$ cat config.mk
export PLATFORM = asap7
export DESIGN_NAME = out_channel_reader_flat
export DESIGN_NICKNAME = d
export VERILOG_FILES = /design/src/rtl/out_channel_reader_pkg.sv /design/src/rtl/out_channel_reader_if.sv /design/src/rtl/out_channel_reader_ring.sv /design/src/rtl/out_channel_reader.sv /design/src/flat_wrapper.sv
export SDC_FILE = /design/constraint.sdc
export NUM_CORES = 1
export LEC_CHECK = 0
export ABC_AREA = 1
export BUFFER_PORTS_ARGS = -buffer_cell BUFx4_ASAP7_75t_R
export CAP_MARGIN = 10
export CORE_MARGIN = 1
export CORE_UTILIZATION = 65
export CORNER = TC
export CTS_CLUSTER_SIZE = 12
export DETAILED_ROUTE_END_ITERATION = 10
export GPL_TIMING_DRIVEN = 0
export PLACE_DENSITY_LB_ADDON = 0.1
export SLEW_MARGIN = 5
export SYNTH_ARGS = -nofsm -noshare
export SYNTH_HDL_FRONTEND = slang
export SYNTH_SLANG_ARGS = --single-unit
export TNS_END_PERCENT = 5
$ cat constraint.sdc
# times in ps, capacitances in fF
create_clock -name clock -period 660 [get_ports clock]
set_input_delay 99 -clock clock [delete_from_list [all_inputs] [get_ports clock]]
set_output_delay 99 -clock clock [all_outputs]
set_load 2 [all_outputs]
$ cat src/rtl/out_channel_reader_pkg.sv
// Shared types and helpers for the zero machine out channel reader.
package zero_channel_pkg;

  localparam int WordWidth = 12;

  typedef logic [WordWidth-1:0] word_t;

  typedef enum logic [1:0] {
    IDLE,
    STREAM,
    FLUSH,
    DONE
  } chan_state_t;

  function automatic int unsigned wrap_inc(
    input int unsigned ptr,
    input int unsigned depth
  );
    return (ptr >= depth - 1) ? 0 : ptr + 1;
  endfunction

endpackage

$ cat src/rtl/out_channel_reader_if.sv
// Producer/consumer bundle of the out channel reader.
interface out_channel_reader_if #(
  parameter int MemoryElementWidth = 12,
  parameter int NOut = 8,
  parameter int CountWidth = 12
);

  logic                            out_we;
  logic [MemoryElementWidth-1:0]   out_data;
  logic                            out_stall;
  logic                            program_done;
  logic                            rd_valid;
  logic                            rd_ready;
  logic [MemoryElementWidth-1:0]   rd_data;
  logic [$clog2(NOut+1)-1:0]       count;
  logic [CountWidth-1:0]           overflow_count;
  logic                            late_write;
  logic                            drained;

  modport master (
    output out_we,
    output out_data,
    output program_done,
    output rd_ready,
    input  out_stall,
    input  rd_valid,
    input  rd_data,
    input  count,
    input  overflow_count,
    input  late_write,
    input  drained
  );

  modport slave (
    input  out_we,
    input  out_data,
    input  program_done,
    input  rd_ready,
    output out_stall,
    output rd_valid,
    output rd_data,
    output count,
    output overflow_count,
    output late_write,
    output drained
  );

endinterface

$ cat src/rtl/out_channel_reader_ring.sv
// NOut-deep word ring with explicitly wrapping pointers.
module channel_ring
  import zero_channel_pkg::*;
#(
  parameter int MemoryElementWidth = 12,
  parameter int NOut = 8
) (
  input  logic                          clock,
  input  logic                          reset,
  input  logic                          push,
  input  logic                          pop,
  input  logic [MemoryElementWidth-1:0] wdata,
  output logic [$clog2(NOut+1)-1:0]     count,
  output logic [$clog2(NOut+1)-1:0]     count_d,
  output logic [MemoryElementWidth-1:0] head_d,
  output logic                          full,
  output logic                          empty
);

  localparam int PW = $clog2(NOut);
  localparam int CW = $clog2(NOut + 1);

  logic [MemoryElementWidth-1:0] mem [NOut];
  logic [PW-1:0] wr_ptr;
  logic [PW-1:0] rd_ptr;
  logic [PW-1:0] wr_ptr_d;
  logic [PW-1:0] rd_ptr_d;

  assign full  = (count == CW'(NOut));
  assign empty = (count == '0);

  always_comb begin
    wr_ptr_d = wr_ptr;
    rd_ptr_d = rd_ptr;
    count_d  = count;
    if (push) wr_ptr_d = PW'(wrap_inc(32'(wr_ptr), NOut));
    if (pop)  rd_ptr_d = PW'(wrap_inc(32'(rd_ptr), NOut));
    unique case (1'b1)
      push && !pop: count_d = count + 1'b1;
      pop && !push: count_d = count - 1'b1;
      default: ;
    endcase
    // the slot being written this cycle may already be the next head
    head_d = (push && wr_ptr == rd_ptr_d) ? wdata : mem[rd_ptr_d];
  end

  always_ff @(posedge clock) begin
    if (push) mem[wr_ptr] <= wdata;
  end

  always_ff @(posedge clock) begin
    if (reset) begin
      wr_ptr <= '0;
      rd_ptr <= '0;
      count  <= '0;
    end else begin
      wr_ptr <= wr_ptr_d;
      rd_ptr <= rd_ptr_d;
      count  <= count_d;
    end
  end

endmodule

$ cat src/rtl/out_channel_reader.sv
// Out channel consumer: ring, delivery stream, completion FSM.
// OUT_CHANNEL_OVERWRITE_EN: a full ring overwrites its oldest word.
module out_channel_reader
  import zero_channel_pkg::*;
#(
  parameter int MemoryElementWidth = 12,
  parameter int NOut = 8,
  parameter int CountWidth = 12
) (
  input logic              clock,
  input logic              reset,
  out_channel_reader_if.slave bus
);

  localparam int CW = $clog2(NOut + 1);

  chan_state_t state;
  chan_state_t state_d;

  logic [CW-1:0]                 count;
  logic [CW-1:0]                 count_d;
  logic [MemoryElementWidth-1:0] head_d;
  logic [MemoryElementWidth-1:0] rd_data_q;
  logic [CountWidth-1:0]         ovf_q;
  logic full;
  logic empty;
  logic stall;
  logic push;
  logic pop;
  logic rd_fire;
  logic lose;
  logic drop;
  logic rd_valid_q;
  logic late_q;
  logic drained;

  assign rd_fire = rd_valid_q && bus.rd_ready;

`ifdef OUT_CHANNEL_OVERWRITE_EN
  assign stall = 1'b0;
  assign lose  = push && full && !rd_fire;
  assign drop  = 1'b0;
`else
  assign stall = full;
  assign lose  = 1'b0;
  assign drop  = bus.out_we && full && (state != DONE);
`endif

  assign push = bus.out_we && !stall && (state != DONE);
  // an overwrite retires the oldest word along with the push
  assign pop  = rd_fire || lose;

  channel_ring #(
    .MemoryElementWidth(MemoryElementWidth),
    .NOut(NOut)
  ) u_ring (
    .clock  (clock),
    .reset  (reset),
    .push   (push),
    .pop    (pop),
    .wdata  (bus.out_data),
    .count  (count),
    .count_d(count_d),
    .head_d (head_d),
    .full   (full),
    .empty  (empty)
  );

  always_ff @(posedge clock) begin
    if (reset) state <= IDLE;
    else       state <= state_d;
  end

  always_comb begin
    state_d = state;
    unique case (state)
      IDLE: begin
        if (bus.program_done) state_d = push ? FLUSH : DONE;
        else if (push)        state_d = STREAM;
      end
      STREAM: if (bus.program_done) state_d = FLUSH;
      FLUSH:  if (empty && !push)   state_d = DONE;
      DONE:   ;
      default: ;
    endcase
  end

  always_comb begin
    drained = (state == DONE);
  end

  always_ff @(posedge clock) begin
    if (reset) begin
      rd_valid_q <= 1'b0;
      rd_data_q  <= '0;
      ovf_q      <= '0;
      late_q     <= 1'b0;
    end else begin
      rd_valid_q <= (count_d != '0);
      if (count_d != '0) rd_data_q <= head_d;
      if ((drop || lose) && ovf_q != '1) ovf_q <= ovf_q + 1'b1;
      if (bus.out_we && state == DONE) late_q <= 1'b1;
    end
  end

  assign bus.out_stall      = stall;
  assign bus.rd_valid       = rd_valid_q;
  assign bus.rd_data        = rd_data_q;
  assign bus.count          = count;
  assign bus.overflow_count = ovf_q;
  assign bus.late_write     = late_q;
  assign bus.drained        = drained;

endmodule

$ cat src/flat_wrapper.sv
// flat-port wrapper written by rule: the top's interface ports become plain ports
module out_channel_reader_flat import zero_channel_pkg::*;
#(
  parameter int MemoryElementWidth = 12,
  parameter int NOut = 8,
  parameter int CountWidth = 12
)
  (clock, reset, bus_out_we, bus_out_data, bus_program_done, bus_rd_ready, bus_out_stall, bus_rd_valid, bus_rd_data, bus_count, bus_overflow_count, bus_late_write, bus_drained);
  out_channel_reader_if #(.MemoryElementWidth(MemoryElementWidth), .NOut(NOut), .CountWidth(CountWidth)) bus_i ();
  input logic clock;
  input logic reset;
  input wire logic [$bits(bus_i.out_we)-1:0] bus_out_we;
  input wire logic [$bits(bus_i.out_data)-1:0] bus_out_data;
  input wire logic [$bits(bus_i.program_done)-1:0] bus_program_done;
  input wire logic [$bits(bus_i.rd_ready)-1:0] bus_rd_ready;
  output wire logic [$bits(bus_i.out_stall)-1:0] bus_out_stall;
  output wire logic [$bits(bus_i.rd_valid)-1:0] bus_rd_valid;
  output wire logic [$bits(bus_i.rd_data)-1:0] bus_rd_data;
  output wire logic [$bits(bus_i.count)-1:0] bus_count;
  output wire logic [$bits(bus_i.overflow_count)-1:0] bus_overflow_count;
  output wire logic [$bits(bus_i.late_write)-1:0] bus_late_write;
  output wire logic [$bits(bus_i.drained)-1:0] bus_drained;
  assign bus_i.out_we = bus_out_we;
  assign bus_i.out_data = bus_out_data;
  assign bus_i.program_done = bus_program_done;
  assign bus_i.rd_ready = bus_rd_ready;
  assign bus_out_stall = bus_i.out_stall;
  assign bus_rd_valid = bus_i.rd_valid;
  assign bus_rd_data = bus_i.rd_data;
  assign bus_count = bus_i.count;
  assign bus_overflow_count = bus_i.overflow_count;
  assign bus_late_write = bus_i.late_write;
  assign bus_drained = bus_i.drained;
  out_channel_reader #(.MemoryElementWidth(MemoryElementWidth), .NOut(NOut), .CountWidth(CountWidth)) u_core (.clock(clock), .reset(reset), .bus(bus_i));
endmodule
==> results.md, run 1 <==
* Crit path cell chain: INVx3 > NAND2x2 > NOR2x2 > OAI21x1 > FAx1 > INVx1 > AOI21x1 > NOR2x1 > XOR2x2 > NAND3x2 > BUFx6f > NAND2x1 > AOI21x1
* Ports at 49
* Critical path type: register to register
* Yosys cell types at 28
* CP bufs+invs at 3
* M4 wire length at 231 um
* Final Hold Viols at 0
* CP dominant cell by count: AOI21x1
* Setup TNS at 0 ps
* Share of cells above drive strength 1 at 29.9%
* Clock sink count at 134
* Endpoint, Worst Hold: u_core.bus.overflow_count[11]$_SDFFE_PP0P_
* Fmax at 2570 MHz
* Worst slack, placed at 222 ps
* Hold Crit Start: u_core.bus.overflow_count[11]$_SDFFE_PP0P_
* CTS tree: done
* Post-CTS Setup Bufs at 0
* Gr ovfl total at 0
* WHS at 54.2 ps
* Crit. End Element: register
* Detailed placement HPWL at 1730 um
* Reg-to-Reg Start: u_core.u_ring.count[3]$_SDFF_PP0_
* Initial core utilization at 66.4%
* Die Span Y at 15.2 um
* Most common cell in the netlist: DFFHQNx1
* Core Rows at 48
* Area Overhead vs Synth at 10.4%
* Detailed Route WL at 2300 um
* Length of routed wiring on M2 at 893 um
* Pwr/cell area at 7940 nW/um^2
* DRT Pass-1 Iters at 3
* Pint at 0.661 mW
* Worst Setup Start Kind: register
* Min Clock Period, post-route at 390 ps
* Mapped Nets at 865
* Root Driver: BUFx4
* Worst-path clk slew at 15 ps
* Residual DRC count at 0
* Clk buf depth at 2
* Core Region at 171 um^2
* Data arrival, critical path at 459 ps
* Leak pwr at 110 nW
* Routability cong. at 0.585
* R2R depth at 13
* Tightest Hold Check Type: register to register
* Reg2Reg Setup Slack at 270 ps
* Yosys reg bits at 134
* Initial DRC Count at 102
* Avg WL per Cell at 2.29 um
* Run status: finished, final reports clean
* # resized after CTS at 0
* Sw power at 0.333 mW
* Fin crit share at 59.0%
* Max-slew headroom at 66.4%
* Slew Limit Fails at 0
* Num CTS Buffers at 17
* Final setup viols at 0
* Hold-fix buffer count after cts at 0
* Warnings from Yosys at 1
* Synth top area cells: DFFHQNx1 (34%), AOI21x1 (11%), NAND2x1 (10%)
* RSZ-0062 raised after global routing: no
* Nets@finish at 918
* Clock Latency Late Sink at 85 ps
* Vias per cell at 7.54
* CP top delay family: simple AND/OR/NAND/NOR gates
* Vias at 7592
* H-Tree Depth at 4
* Number of max-cap violations at 0
* Inserted Diodes at 0
* Sequential share of the synthesized area at 34.5%
* First-pass GRT wire length at 3610 um
* Sw Share at 33.5%
* Crit-path max cell delay at 73 ps
* Worst hold path depth at 1
* Area leader, netlist: DFFHQNx1
* Least-Margin Pin Slew at 107 ps
* Multi-input logic area at 66.0 um^2
* Most frequent cells after synthesis: DFFHQNx1 (134), NAND2x1 (133), AOI21x1 (106), OA21x2 (98), OAI21x1 (71)
* Die width at 15.2 um
* Skew final at 5.23 ps
* Gate power share at 35.6%
* Main synth FF type: DFFHQNx1
* Flip-flop and latch area at 39.1 um^2
* Crit Path Max Fanout at 10
* FFs w/ async S/R, synth at 0%
* Fillers at 842
* Tot Pwr at 0.994 mW
* DR WL M3 at 1130 um
* Power share of the clock group at 26.2%
* Worst reg2reg endpoint: u_core.bus.rd_data[3]$_SDFFE_PP0P_
* CP max stage cell: DFFHQNx1
* Synth top area share at 34.5%
* Final ANT Viol Nets at 0
* Syn Inst Count at 847
* Port Buffers at 34
* Vias in the first global route at 7021
* Largest net degree at the start of global routing at 17
* WP data required at 729 ps
* VDD IR max at 2.25 mV
* Sequential share of power at 38.2%
* Fin worst setup slack at 270 ps
* GRT Resource Usage Total at 12.5%
* Total die area at 231 um^2
* Synthesized area per cell at 0.134 um^2
* Synth Cell Area at 113 um^2
-- flip-flops by register name, summed over array words and instances, names as in the netlist, 2 cells and up --
register                   count
u_core.bus.overflow_count     12
u_core.bus.rd_data            12
u_core.state                   2
u_core.u_ring.count            4
u_core.u_ring.mem             96
u_core.u_ring.rd_ptr           3
u_core.u_ring.wr_ptr           3
-- layer usage --
layer	up-vias	part of all wire, %	GRT usage (%)
M7	-	0	0
M6	0	0	0
M5	0	2.3	2.97
M4	68	10	2.83
M3	439	49	24.8
M2	4171	39	30.3
M1	2914	-	-
-- worst max path at each step --
stage / end / start / cells past startpoint
after floorplan: u_core.bus.rd_data[2]$_SDFFE_PP0P_ / bus_rd_ready / 13
final: u_core.bus.rd_data[3]$_SDFFE_PP0P_ / u_core.u_ring.count[3]$_SDFF_PP0_ / 13
after global routing: u_core.bus.rd_data[3]$_SDFFE_PP0P_ / u_core.u_ring.count[3]$_SDFF_PP0_ / 13
after CTS: u_core.bus.rd_data[3]$_SDFFE_PP0P_ / u_core.u_ring.count[3]$_SDFF_PP0_ / 13
after detailed placement: u_core.bus.rd_data[3]$_SDFFE_PP0P_ / bus_rd_ready / 13
after global placement: u_core.bus.rd_data[3]$_SDFFE_PP0P_ / bus_rd_ready / 13
-- power by group through the flow --
| stage | clock network, mW | logic, mW | registers [mW] |
|---|---|---|---|
| 2_1_floorplan | 0 | 0.305 | 0.382 |
| 5_1_grt | 0.269 | 0.369 | 0.383 |
| 3_5_place_dp | 0 | 0.353 | 0.387 |
| 4_1_cts | 0.261 | 0.354 | 0.380 |
| 3_3_place_gp | 0 | 0.347 | 0.386 |
| 6_report | 0.260 | 0.354 | 0.380 |
-- placed cells by master, fill, tap and decap left out, types with 21 or more instances in the layout --
cell type and n:
BUFx4 35, INVx1 45, NAND2x1 133, NOR2x1 45
DFFHQNx1 134, OAI21x1 71, NOR3x1 50, BUFx2 50
AOI21x1 106, NAND3x1 31, BUFx3 21, OA21x2 98
-- final cells by class --
class,count,area share (%)
clock buffers,26,4.15
multi-input cells,589,52.7
repair buffers,34,2.77
plain buffers,71,4.65
well taps,96,2.24
clock inverters,4,0.256
flip-flops and latches,134,31.2
inverters,53,1.98
-- per-stage QoR --
| stage | instances | instance area, um^2 | utilization (%) |
|---|---|---|---|
| after global placement | 977 | 120 | 70.1 |
| after global routing | 1007 | 125 | 73.3 |
| final | 1007 | 125 | 73.3 |
| after floorplan | 847 | 113 | - |
| after detailed placement | 977 | 120 | 70.1 |
| after CTS | 1007 | 125 | 73.3 |
-- logic make-up after synthesis --
family	Yosys count	synth area share, %
AND/OR/NAND/NOR	297	29.4
AO/OA/AOI/OAI	286	28.0
flip-flops	134	34.5
buffers and inverters	124	7.32
XOR/XNOR	5	0.707
adder cells (fa/ha/maj)	1	0.180
Note: power is estimated with default switching activity, not from simulation.
==> run 2, diff against run 1 <==
- CORE_UTILIZATION: 65 -> 56
- clock period: 660 -> 314 ps (I/O delays scaled with it)
==> run 2 against run 1 <==
- the flow now finishes with violations (negative setup slack)
- critical endpoint is now u_core.bus.rd_data[1]$_SDFFE_PP0P_
- critical path depth decreased by 1
- largest power group is now combinational logic
- non-clock buffer count increased by 36
- count of clock-buffer cells in the layout decreased by 3
- utilization decreased by 7.5 points
- via count increased by 0.86%
- global-route usage decreased by 1.4 points
- largest cell class unchanged
- die area increased by 14%
- critical path type unchanged
==> results.md, run 2 (synthesis gave the netlist of run 1 again) <==
* Run status: finished, violations left
* Failing checks: negative setup slack
* Inst Count DP at 985
* Finished Layout Cells at 1053
* Clock sink count at 134
* Final Hold Viols at 0
* Root Driver: BUFx4
* Most flops, register: u_core.u_ring.mem
* Inserted Diodes at 0
* First-pass GRT wire length at 3720 um
* Vias per cell at 7.27
* Vias at 7657
* Reg-to-Reg Start: u_core.u_ring.rd_ptr[0]$_SDFF_PP0_
* RSZ-0062 raised after global routing: yes
* Largest net degree at the start of global routing at 17
* Multi-input logic area at 66.7 um^2
* Max-slew headroom at 75.7%
* Gr ovfl total at 0
* CP max stage cell: DFFHQNx1
* Worst-path clk slew at 17 ps
* Die width at 16.2 um
* Vias in the first global route at 7369
* Hold Crit Start: bus_out_data[9]
* Crit. End Element: register
* Residual DRC count at 0
* Clk buf depth at 2
* Skew final at 6.86 ps
* Area Overhead vs Synth at 15.8%
* Ports at 49
* Leak pwr at 120 nW
* Max FFs per register at 96
* Flip-flop and latch area at 39.1 um^2
* Reg2Reg Setup Slack at -24 ps
* DRT Pass-1 Iters at 4
* WP data required at 390 ps
* Commonest non-fill, non-tap cell in the layout: DFFHQNx1
* Worst reg2reg endpoint: u_core.bus.rd_data[1]$_SDFFE_PP0P_
* Fillers at 1017
* Fin crit share at 108%
* Total die area at 263 um^2
* Detailed Route WL at 2350 um
* Clock Latency Late Sink at 87 ps
* Worst hold path depth at 2
* Number of max-cap violations at 0
* CTS tree: done
* CP bufs+invs at 4
* Crit-path max cell delay at 51 ps
* Critical path type: register to register
* Die Span Y at 16.2 um
* WHS at 2.59 ps
* Worst Setup Start Kind: register
* Slew Limit Fails at 0
* Port Buffers at 34
* Fmax at 2960 MHz
* Initial core utilization at 56.9%
* CP top delay family: buffers and inverters
* Core Rows at 52
* Core Region at 199 um^2
* GRT Resource Usage Total at 11.1%
* Nets@finish at 954
* Data arrival, critical path at 414 ps
* CP dominant cell by count: AOI21x1
* R2R depth at 12
* H-Tree Depth at 4
* Routability cong. at 0.594
* Num CTS Buffers at 17
* Fin worst setup slack at -24.0 ps
* Detailed placement HPWL at 1740 um
* Final ANT Viol Nets at 0
* Crit path cell chain: BUFx3 > INVx2 > AOI21x1 > BUFx3 > BUFx2 > NOR3x1 > OAI21x1 > AOI21x1 > NOR2x1 > OAI21x1 > NAND2x1 > AOI21x1
* Pwr/cell area at 16700 nW/um^2
* Tightest Hold Check Type: primary input to register
* Share of cells above drive strength 1 at 34.2%
* Final setup viols at 31
* Avg WL per Cell at 2.23 um
* Tot Pwr at 2.19 mW
* Endpoint, Worst Hold: u_core.u_ring.mem[4][9]$_DFFE_PP_
* VDD IR max at 4.80 mV
* Min Clock Period, post-route at 338 ps
* Most frequent cells in the layout: DFFHQNx1 (130), NAND2x1 (126), AOI21x1 (106), OA21x2 (98), OAI21x1 (71)
* Least-Margin Pin Slew at 77.8 ps
* Initial DRC Count at 105
* Crit Path Max Fanout at 10
[run 2: power breakdown]
part	internal [mW]	leakage, nW	total [mW]	switching [mW]
Sequential	0.702	29.8	0.795	0.0929
Clock	0.363	8.92	0.590	0.227
Combinational	0.380	81.6	0.805	0.425
Total	1.45	120	2.19	0.745
[run 2: area by class of cell]
type,instances,share of cell area [%]
plain buffers,71,5.09
clock inverters,9,0.822
clock buffers,23,3.93
flip-flops and latches,134,29.8
well taps,104,2.31
repair buffers,70,5.31
multi-input cells,589,50.8
inverters,53,1.89
[run 2: routing by layer]
layer	routed length, um	track usage, %
M3	1260	23.9
M5	50	2.65
M4	168	2.29
M2	868	24.9
M7	0	0
M6	0	0
[run 2: worst max-delay path by stage]
stage                                       start                                  to  cells past startpoint
2_1_floorplan   u_core.u_ring.count[3]$_SDFF_PP0_  u_core.bus.rd_data[2]$_SDFFE_PP0P_                     13
3_3_place_gp    u_core.u_ring.count[3]$_SDFF_PP0_  u_core.bus.rd_data[8]$_SDFFE_PP0P_                     13
3_5_place_dp    u_core.u_ring.count[0]$_SDFF_PP0_  u_core.bus.rd_data[8]$_SDFFE_PP0P_                     12
4_1_cts            u_core.bus.rd_valid$_SDFF_PP0_  u_core.bus.rd_data[9]$_SDFFE_PP0P_                     12
5_1_grt              u_core.state[0]$_SDFFE_PP0P_  u_core.bus.rd_data[9]$_SDFFE_PP0P_                     13
6_report       u_core.u_ring.rd_ptr[0]$_SDFF_PP0_  u_core.bus.rd_data[1]$_SDFFE_PP0P_                     12
[run 2: through the flow]
stage | util (%) | TNS, ps | instance area (um^2) | setup WS, ps
detailed placement | 60.1 | -4586 | 120 | -73.5
floorplan | - | -1568 | 113 | -54.8
finish | 65.8 | -279 | 131 | -24.0
global placement | 60.1 | -4163 | 120 | -66.5
global route | 65.8 | -894 | 131 | -36.5
CTS | 65.3 | -268 | 130 | -21.9
[run 2: worst register-to-register path, delay by kind of cell, from the launching register on]
family | cells | stage delay (ps)
flip-flops | 1 | 51
AO/OA/AOI/OAI | 5 | 92
buffers and inverters | 4 | 116
AND/OR/NAND/NOR | 3 | 71
[run 2: what timing repair did]
| item | in CTS | in global routing |
|---|---|---|
| endpoints found under the hold margin | 0 | 1 |
| setup buffers | 31 | 3 |
| endpoints found under the setup margin | 121 | 121 |
| pin swaps | 20 | 7 |
| hold buffers | 0 | 1 |
| resized for setup | 36 | 22 |
| cloned | 1 | 0 |
==> run 3, diff against run 2 <==
==> constraint.sdc (replaced) <==
# times in ps, capacitances in fF
create_clock -name clock -period 314 [get_ports clock]
set_input_delay 31.4 -clock clock [delete_from_list [all_inputs] [get_ports clock]]
set_output_delay 31.4 -clock clock [all_outputs]
set_load 2 [all_outputs]
==> run 3 against run 2 <==
- the flow still finishes with violations (negative setup slack)
- utilization up 0.50 points
- via count increased by 1.7%
- largest power group unchanged
- sequential share of layout area is 0.23 points lower
- clock skew shrank 0.57 ps
- total power rose by 0.19%
- non-clock buffer count grew 14
- worst setup slack hardly changed
- global-route usage barely moved
- final cell count up 1.3%
==> results.md, run 3 (synthesis gave the netlist of run 1 again) <==
* Run status: finished, violations left
* Failing checks: negative setup slack
* Core Rows at 52
* Inserted Diodes at 0
* Nets@finish at 968
* Reg2Reg Setup Slack at -24 ps
* Data arrival, critical path at 414 ps
* WHS at 4.68 ps
* Worst Setup Start Kind: register
* Power share of the clock group at 26.9%
* Crit Path Max Fanout at 10
* Num CTS Buffers at 17
* Final ANT Viol Nets at 0
* Sw power at 0.747 mW
* Min Clock Period, post-route at 338 ps
* Largest net degree at the start of global routing at 17
* Total die area at 263 um^2
* Most flops, register: u_core.u_ring.mem
* Clock Latency Late Sink at 87 ps
* Number of max-cap violations at 0
* GRT Resource Usage Total at 11.2%
* H-Tree Depth at 4
* Slew Limit Fails at 0
* Critical path type: register to register
* Vias in the first global route at 7429
* Endpoint, Worst Hold: u_core.u_ring.mem[4][9]$_DFFE_PP_
* Fmax at 2960 MHz
* Commonest non-fill, non-tap cell in the layout: DFFHQNx1
* Setup TNS at -281 ps
* Sw Share at 34.0%
* Area Overhead vs Synth at 16.7%
* Avg WL per Cell at 2.21 um
* Gr ovfl total at 0
* Core Util, Final at 66.3%
* Port Buffers at 34
* Initial DRC Count at 96
* Max FFs per register at 96
* WP data required at 390 ps
* Pwr/cell area at 16600 nW/um^2
* First-pass GRT wire length at 3730 um
* Fin area at 132 um^2
* Routability cong. at 0.594
* Clk buf depth at 2
* DRT Pass-1 Iters at 4
* Skew final at 6.29 ps
* Final Hold Viols at 0
* Clock sink count at 134
* Vias at 7786
* Vias per cell at 7.30
* Worst reg2reg endpoint: u_core.bus.rd_data[4]$_SDFFE_PP0P_
* Root Driver: BUFx4
* Crit. End Element: register
* Tot Pwr at 2.19 mW
* Detailed Route WL at 2360 um
* Worst-path clk slew at 17 ps
* Placed Area at 120 um^2
* Ports at 49
* Residual DRC count at 0
* Gate power share at 36.8%
* Hold Crit Start: bus_out_data[9]
* RSZ-0062 raised after global routing: yes
* Fin worst setup slack at -24.0 ps
* Pint at 1.45 mW
* Leak pwr at 121 nW
* Tightest Hold Check Type: primary input to register
* R2R depth at 12
* Core Region at 199 um^2
* VDD IR max at 4.82 mV
* Reg-to-Reg Start: u_core.u_ring.rd_ptr[0]$_SDFF_PP0_
* Sequential share of power at 36.2%
* Die width at 16.2 um
* Final setup viols at 32
* Max-slew headroom at 75.5%
* Least-Margin Pin Slew at 78.6 ps
* Share of cells above drive strength 1 at 35.2%
* CTS tree: done
* Detailed placement HPWL at 1740 um
* Die Span Y at 16.2 um
* Initial core utilization at 56.9%
* Worst hold path depth at 3
* Most frequent cells in the layout: DFFHQNx1 (130), NAND2x1 (126), AOI21x1 (106), OA21x2 (98), OAI21x1 (71)
* Fin crit share at 108%
==> run 3: changes by cell type in the layout (fill, tap and decap cells not counted), sizes merged <==
cell and change:
BUF +14
==> run 3: worst max-delay path, stage by stage, from the launching register on <==
cell and delay, ps:
DFFHQNx1 51, BUFx3 26, INVx2 18, AOI21x1 31, BUFx3 28, BUFx2 43
NOR3x1 31, OAI21x1 19, AOI21x1 17, NOR2x1 18, OAI21x1 15, NAND2x2 16
AOI21x1 10
==> run 3: area by class of cell <==
class                      instances  area (um^2)
fill                            1009         67.1
multi-input combinational        589         66.7
sequential                       134         39.1
timing repair buffer              84         7.98
buffer                            71         6.68
clock buffer                      23         5.16
tap                              104         3.03
inverter                          53         2.48
clock inverter                     9         1.08
==> run 3: what timing repair did <==
action / in CTS / in global routing
hold buffers: 14 / 1
cloned: 1 / 0
setup buffers: 31 / 3
pin swaps: 20 / 7
resized for setup: 36 / 21
endpoints found under the setup margin: 121 / 121
endpoints found under the hold margin: 98 / 1
==> run 3: how the worst max path moves through the flow <==
stage / start / endpoint / slack (ps)
floorplan: u_core.u_ring.count[3]$_SDFF_PP0_ / u_core.bus.rd_data[2]$_SDFFE_PP0P_ / -55
global placement: u_core.u_ring.count[3]$_SDFF_PP0_ / u_core.bus.rd_data[8]$_SDFFE_PP0P_ / -66
detailed placement: u_core.u_ring.count[0]$_SDFF_PP0_ / u_core.bus.rd_data[8]$_SDFFE_PP0P_ / -74
CTS: u_core.bus.rd_valid$_SDFF_PP0_ / u_core.bus.rd_data[9]$_SDFFE_PP0P_ / -22
global route: u_core.state[0]$_SDFFE_PP0P_ / u_core.bus.rd_data[9]$_SDFFE_PP0P_ / -36
finish: u_core.u_ring.rd_ptr[0]$_SDFF_PP0_ / u_core.bus.rd_data[4]$_SDFFE_PP0P_ / -24
==> run 3: layer usage <==
layer	part of all wire, %	up-vias	global-route usage (%)	routed length [um]
M3	54	337	24.1	1270
M4	7.0	58	2.27	165
M5	2.0	0	2.50	46
M7	0	-	0	0
M2	37	4376	25.0	877
M6	0	0	0	0
M1	-	3015	-	-
==> run 3: power groups by stage <==
stage	clock [mW]	sequential, mW	combinational (mW)
global route	0.608	0.800	0.845
detailed placement	0	0.813	0.748
CTS	0.592	0.796	0.800
finish	0.591	0.795	0.808
global placement	0	0.811	0.740
floorplan	0	0.804	0.641
==> run 3: stage by stage <==
step / instances / worst slack [ps]
floorplan: 847 / -54.8
global placement: 985 / -66.5
detailed placement: 985 / -73.5
CTS: 1063 / -21.9
global route: 1067 / -36.5
finish: 1067 / -24.0
